`src/rtl/fft32_pkg.sv`:
```
// Shared constants, state encoding and index helpers for the 32-point FFT sequencer.
package fft32_pkg;
   localparam int DW    = 13;
   localparam int TW    = 8;
   localparam int N     = 32;
   localparam int LOG2N = 5;

   typedef enum logic [1:0] {
      LOAD,
      COMPUTE,
      UNLOAD
   } state_t;

   function automatic logic [4:0] bitrev5(input logic [4:0] v);
      return {v[0], v[1], v[2], v[3], v[4]};
   endfunction
endpackage

```
`src/rtl/fft32_twiddle_rom.sv`:
```
// Twiddle table W_k = exp(-j*2*pi*k/32) for k = 0..15, scaled so that 64 = 1.0.
module fft32_twiddle_rom
   import fft32_pkg::*;
(
   input  logic        [3:0]    k,
   output logic signed [TW-1:0] w_re,
   output logic signed [TW-1:0] w_im
);
   always_comb begin
      w_re = 8'sd64;
      w_im = 8'sd0;
      case (k)
         4'd0:  begin w_re =  8'sd64; w_im =  8'sd0;  end
         4'd1:  begin w_re =  8'sd63; w_im = -8'sd12; end
         4'd2:  begin w_re =  8'sd59; w_im = -8'sd24; end
         4'd3:  begin w_re =  8'sd53; w_im = -8'sd36; end
         4'd4:  begin w_re =  8'sd45; w_im = -8'sd45; end
         4'd5:  begin w_re =  8'sd36; w_im = -8'sd53; end
         4'd6:  begin w_re =  8'sd24; w_im = -8'sd59; end
         4'd7:  begin w_re =  8'sd12; w_im = -8'sd63; end
         4'd8:  begin w_re =  8'sd0;  w_im = -8'sd64; end
         4'd9:  begin w_re = -8'sd12; w_im = -8'sd63; end
         4'd10: begin w_re = -8'sd24; w_im = -8'sd59; end
         4'd11: begin w_re = -8'sd36; w_im = -8'sd53; end
         4'd12: begin w_re = -8'sd45; w_im = -8'sd45; end
         4'd13: begin w_re = -8'sd53; w_im = -8'sd36; end
         4'd14: begin w_re = -8'sd59; w_im = -8'sd24; end
         4'd15: begin w_re = -8'sd63; w_im = -8'sd12; end
         default: begin w_re = 8'sd64; w_im = 8'sd0; end
      endcase
   end
endmodule

```
`src/rtl/fft32_bfly_sequencer.sv`:
```
// In-place radix-2 DIT FFT sequencer: owns sample memory, feeds an external butterfly MAC.
//   state   | meaning
//   LOAD    | accept 32 samples, store bit-reversed
//   COMPUTE | 5 stages x 16 butterflies, one per cycle, written back in place
//   UNLOAD  | stream X[0..31] in natural order under valid/ready
module fft32_bfly_sequencer
   import fft32_pkg::*;
(
   input  logic                 clk,
   input  logic                 rst_n,
   input  logic                 in_valid,
   output logic                 in_ready,
   input  logic signed [DW-1:0] in_re,
   input  logic signed [DW-1:0] in_im,
   output logic                 out_valid,
   input  logic                 out_ready,
   output logic signed [DW-1:0] out_re,
   output logic signed [DW-1:0] out_im,
   output logic                 busy,
   output logic                 frame_done,
   output logic signed [DW-1:0] mac_a_re,
   output logic signed [DW-1:0] mac_a_im,
   output logic signed [DW-1:0] mac_b_re,
   output logic signed [DW-1:0] mac_b_im,
   output logic signed [TW-1:0] mac_w_re,
   output logic signed [TW-1:0] mac_w_im,
   input  logic signed [DW-1:0] mac_o1_re,
   input  logic signed [DW-1:0] mac_o1_im,
   input  logic signed [DW-1:0] mac_o2_re,
   input  logic signed [DW-1:0] mac_o2_im
);
   state_t                state_q, state_d;
   logic        [6:0]     cnt_q, cnt_d;
   logic signed [DW-1:0]  mem_re_q [N];
   logic signed [DW-1:0]  mem_im_q [N];
   logic signed [DW-1:0]  mem_re_d [N];
   logic signed [DW-1:0]  mem_im_d [N];

   logic        [2:0]     stage;
   logic        [4:0]     bfly, span_m, idx_a, idx_b;
   logic        [3:0]     tw_k;
   logic signed [TW-1:0]  rom_re, rom_im;
   logic                  in_compute;

   // cnt doubles as {stage, butterfly} during COMPUTE (0..79)
   always_comb begin
      stage  = cnt_q[6:4];
      bfly   = {1'b0, cnt_q[3:0]};
      span_m = (5'd1 << stage) - 5'd1;
      idx_a  = ((bfly & ~span_m) << 1) | (bfly & span_m);
      idx_b  = idx_a | (span_m + 5'd1);
      tw_k   = 4'((bfly & span_m) << (3'd4 - stage));
   end

   fft32_twiddle_rom u_rom (
      .k    (tw_k),
      .w_re (rom_re),
      .w_im (rom_im)
   );

   always_comb begin
      state_d  = state_q;
      cnt_d    = cnt_q;
      mem_re_d = mem_re_q;
      mem_im_d = mem_im_q;
      case (state_q)
         LOAD: begin
            if (in_valid) begin
               mem_re_d[bitrev5(cnt_q[4:0])] = in_re;
               mem_im_d[bitrev5(cnt_q[4:0])] = in_im;
               if (cnt_q == 7'd31) begin
                  state_d = COMPUTE;
                  cnt_d   = '0;
               end else begin
                  cnt_d = cnt_q + 7'd1;
               end
            end
         end
         COMPUTE: begin
            mem_re_d[idx_a] = mac_o1_re;
            mem_im_d[idx_a] = mac_o1_im;
            mem_re_d[idx_b] = mac_o2_re;
            mem_im_d[idx_b] = mac_o2_im;
            if (cnt_q == 7'd79) begin
               state_d = UNLOAD;
               cnt_d   = '0;
            end else begin
               cnt_d = cnt_q + 7'd1;
            end
         end
         UNLOAD: begin
            if (out_ready) begin
               if (cnt_q == 7'd31) begin
                  state_d = LOAD;
                  cnt_d   = '0;
               end else begin
                  cnt_d = cnt_q + 7'd1;
               end
            end
         end
         default: begin
            state_d = LOAD;
            cnt_d   = '0;
         end
      endcase
   end

   always_ff @(posedge clk or negedge rst_n) begin
      if (!rst_n) begin
         state_q <= LOAD;
         cnt_q   <= '0;
         for (int i = 0; i < N; i++) begin
            mem_re_q[i] <= '0;
            mem_im_q[i] <= '0;
         end
      end else begin
         state_q  <= state_d;
         cnt_q    <= cnt_d;
         mem_re_q <= mem_re_d;
         mem_im_q <= mem_im_d;
      end
   end

   assign in_compute = (state_q == COMPUTE);
   assign in_ready   = (state_q == LOAD);
   assign out_valid  = (state_q == UNLOAD);
   assign busy       = in_compute || out_valid;
   assign frame_done = out_valid && out_ready && (cnt_q == 7'd31);
   assign out_re     = out_valid ? mem_re_q[cnt_q[4:0]] : '0;
   assign out_im     = out_valid ? mem_im_q[cnt_q[4:0]] : '0;

   assign mac_a_re = in_compute ? mem_re_q[idx_a] : '0;
   assign mac_a_im = in_compute ? mem_im_q[idx_a] : '0;
   assign mac_b_re = in_compute ? mem_re_q[idx_b] : '0;
   assign mac_b_im = in_compute ? mem_im_q[idx_b] : '0;
   assign mac_w_re = in_compute ? rom_re : '0;
   assign mac_w_im = in_compute ? rom_im : '0;
endmodule

```
`config.mk`:
```
export PLATFORM = asap7
export DESIGN_NAME = fft32_bfly_sequencer
export DESIGN_NICKNAME = d
export VERILOG_FILES = /design/src/rtl/fft32_pkg.sv /design/src/rtl/fft32_twiddle_rom.sv /design/src/rtl/fft32_bfly_sequencer.sv
export SDC_FILE = /design/constraint.sdc
export NUM_CORES = 2
export LEC_CHECK = 0
export BUFFER_PORTS_ARGS = -buffer_cell BUFx4_ASAP7_75t_R
export CAP_MARGIN = 20
export CORE_MARGIN = 1
export CORE_UTILIZATION = 58
export CORNER = BC
export CTS_BUF_LIST = BUFx4_ASAP7_75t_R BUFx8_ASAP7_75t_R BUFx16f_ASAP7_75t_R
export CTS_CLUSTER_SIZE = 24
export DETAILED_ROUTE_END_ITERATION = 10
export PLACE_DENSITY = 0.8
export SYNTH_ARGS = -nofsm -noshare
export SYNTH_HDL_FRONTEND = slang
export SYNTH_SLANG_ARGS = --single-unit
```
`constraint.sdc`:
```
# times in ps, capacitances in fF
create_clock -name clk -period 270 [get_ports clk]
set_input_delay 27 -clock clk [delete_from_list [all_inputs] [get_ports clk]]
set_output_delay 27 -clock clk [all_outputs]
set_load 2 [all_outputs]
```
==> impl_results.md <==
* Status: complete, but fails checks
* Violations in the final reports: negative setup slack
* Class of the tightest hold or removal check: primary input to flip-flop
* Die outline area at roughly 0.0023 mm²
* Main area contributors after synthesis: DFFASRHQNx1, OA21x2, AO221x1
* Total number of yosys warnings at 1
* Final worst path period share at 153%
* Worst slew margin relative to its limit at less than 1%
* Synth Cell Area at between 0.001 and 0.0015 mm²
* Nets at between 10000 and 15000
* Transition time at the pin with the least slew margin at 319 ps
* Post-detailed-placement half-perimeter wirelength at between 30000 and 40000 µm
* Cell Count, Final, Fillers Out at 11400
* Proportion of layout cells with a drive suffix above 1 at 39.8%
* Number of buffers created by CTS at 48
* Most used flip-flop cell after synthesis: DFFASRHQNx1
* Final min period at between 400 and 500 ps
* Num ports at 180
* Final Skew at approximately 8.5 ps
* Largest net degree at the start of global routing at 170
* Top fanout value on the critical path at 19
* Register bit count reported by yosys at between 800 and 900
* Length of the first detailed-routing pass in iterations at 7
* Remaining design rule violation count at 0
* Total Routing Usage GR at between 20% and 30%
* Setup-violating endpoint count in the final report at 931
* Number of standard cells after synthesis at 9767
* Unrepaired setup endpoints after global routing: yes
* Vias in the first global route at approximately 100k
* Avg Vias per Cell at 11.3
* Overall die height at 47.5 µm
* Number of standard-cell rows in the floorplan at around 170
* Hold Slack at between 6 and 7 ps
* # placed instances at 11100
* Critical Setup Path Class: flip-flop to primary output
* Clock sinks at ~840
* Post-route standard cell area excluding fillers at around 0.0014 mm²
* Data arrival time of the worst path at between 300 and 400 ps
* PwrDens at 31000 mW/mm²
* Master cell of the clock root buffer: BUFx16f
* Initial cell density of the core at between 50 and 60%
* CTS tree: done
* Clock transition at the registers of the reported paths at between 15 and 20 ps
* Max Transition Viols Final at 0
* Syn avg cell area at roughly 0.12 µm²
* Highest ir drop seen on vdd at between 15 and 20 mV
* Share of flip-flops with an asynchronous set or reset after synthesis at 100%
* Final-report hold violation count at 0
* Max Cap Viol at 0
* Critical path endpoint category: primary output
* Final WL at about 54000 µm
* Static leakage at ~900 nW
* Maximum frequency from static timing analysis at between 2000 and 2500 MHz
* DRT iter0 DRCs at 6993
* Sequential fraction of the synthesis area at 26.6%
* Core area at 0.00206 mm²
* Kind of start point of the critical path: flip-flop
* WL per Instance at 4.71 µm
* Most frequent cell after synthesis: BUFx2
* Maximum buffer depth of the clock tree at 3
* Signed area change from the synthesized netlist to the final layout at 12.9%
* Total vias in the final route at ~130k
* Worst path required time at around 240 ps
* Total grt overflow at 0
* Clock network latency to the later pin of the worst-skew pair at 76 ps
* Number of diodes at 0
* Placed cell areas at between 0.001 and 0.0015 mm²
* Number of I/O port buffers at 179
* Die extent in x at around 47 µm
* Minimum setup slack in the final design at -142 ps
* Share of the synthesized area in the top cell type at between 20% and 30%
* Top cells by count, synth: BUFx2, OA21x2, DFFASRHQNx1
* Top cell type by total area after synthesis: DFFASRHQNx1
* Global placement routability congestion at 0.739
* Number of unique standard cell types used by synthesis at 53
* Sum of negative setup slack at -47673 ps
* Antenna viol nets, final at 0
* H-tree levels at 2
* First-pass GRT wire length at about 72000 µm
[sequential cells by signal (all words and copies together) (netlist names)]
| register | count |
|---|---|
| mem_im_q | 416 |
| mem_re_q | 416 |
| state_q | 2 |
| cnt_q | 7 |
[metrics by stage]
| step | power, mW | setup slack [ps] | util [%] |
|---|---|---|---|
| 2_1_floorplan | 27.3 | -4.62 | - |
| 3_3_place_gp | 34.6 | -53.3 | 63.2 |
| 3_5_place_dp | 34.8 | -56.8 | 63.2 |
| 4_1_cts | 39.6 | -137 | 65.2 |
| 5_1_grt | 41.8 | -142 | 65.7 |
| 6_report | 41.9 | -142 | 65.7 |
[placed cells by master (no fill, tap or decap), drive strengths merged, types with 484 or more instances in the layout]
master        n
AND2        553
AND3        484
AO21        843
AO221       778
AO32        502
BUF        1658
DFFASRHQN   841
INV         617
NAND2       652
OA21       1183
OA211       752
TIEHI       841
[where the power goes]
group | total (mW) | switching [mW] | internal, mW | leakage [nW]
Clock | 3.82 | 1.94 | 1.88 | 18.9
Sequential | 5.61 | 1.07 | 4.54 | 92.0
Combinational | 32.5 | 16.9 | 15.7 | 793
Total | 41.9 | 19.9 | 22.1 | 904
[area by class of cell]
type                            count  area [µm²]
Inverter                          595        26.3
Fill cell                        9930         706
Timing Repair Buffer             1596         184
Clock buffer                       62        17.6
Tap cell                          421        12.3
Tie cell                          841        36.8
Sequential cell                   841         319
Multi-Input combinational cell   6989         756
Clock inverter                     24        2.32
[what timing repair did]
action                                  in CTS  in global routing
gates cloned                                18                 14
hold buffers                                94                  0
setup buffers                               33                 47
resized for setup                          216                132
endpoints found under the setup margin     930                930
pin swaps                                   68                 73
hold endpoints to repair                   462                  0
[cell families (layout without fill, tap and decap cells)]
logic type,count (synthesis),count (layout),synth area share (%)
AOI/OAI and AO/OA,4874,4875,47.1
and+or+nand+nor,2109,2110,15.7
buffers and inverters,1938,2277,10.6
DFF,841,841,26.6
xor gates and xnor gates,4,4,0.0535
other,1,841,0.00365
[critical path: stages (launching register included)]
cell         delay (ps)
DFFASRHQNx1          45
BUFx6f               21
BUFx6f               20
AO32x2               37
BUFx6f               18
BUFx3                13
BUFx6f               17
OA211x2              30
OA21x2               17
OR4x1                33
OAI22x1              27
BUFx4f               22
[final timing paths]
| path | slack [ps] | start | cells past startpoint | endpoint |
|---|---|---|---|---|
| worst min-delay path | 7 | in_im[10] | 4 | mem_im_q[10]$_DFFE_PN0P_ |
| min in group asynchronous | 14 | rst_n | 5 | cnt_q[5]$_DFFE_PN0P_ |
| worst max register to register | -76 | state_q[1]$_DFFE_PN0P_ | 5 | mem_re_q[88]$_DFFE_PN0P_ |
| worst max-delay path | -142 | cnt_q[5]$_DFFE_PN0P_ | 11 | mac_a_im[1] |
| max in group asynchronous | 78 | rst_n | 7 | mem_im_q[397]$_DFFE_PN0P_ |
| worst min register to register | 40 | mem_im_q[389]$_DFFE_PN0P_ | 1 | mem_im_q[389]$_DFFE_PN0P_ |
[per-layer routing]
layer / global-route usage, % / up-vias / wire length (µm)
M1: - / 38500 / -
M2: 52.0 / 62300 / 10400
M3: 48.3 / 21600 / 22100
M4: 16.1 / 4904 / 14200
M5: 16.3 / 703 / 6090
M6: 0.125 / 55 / 580
M7: 0.346 / - / 138
(Power assumes the default switching activity.)
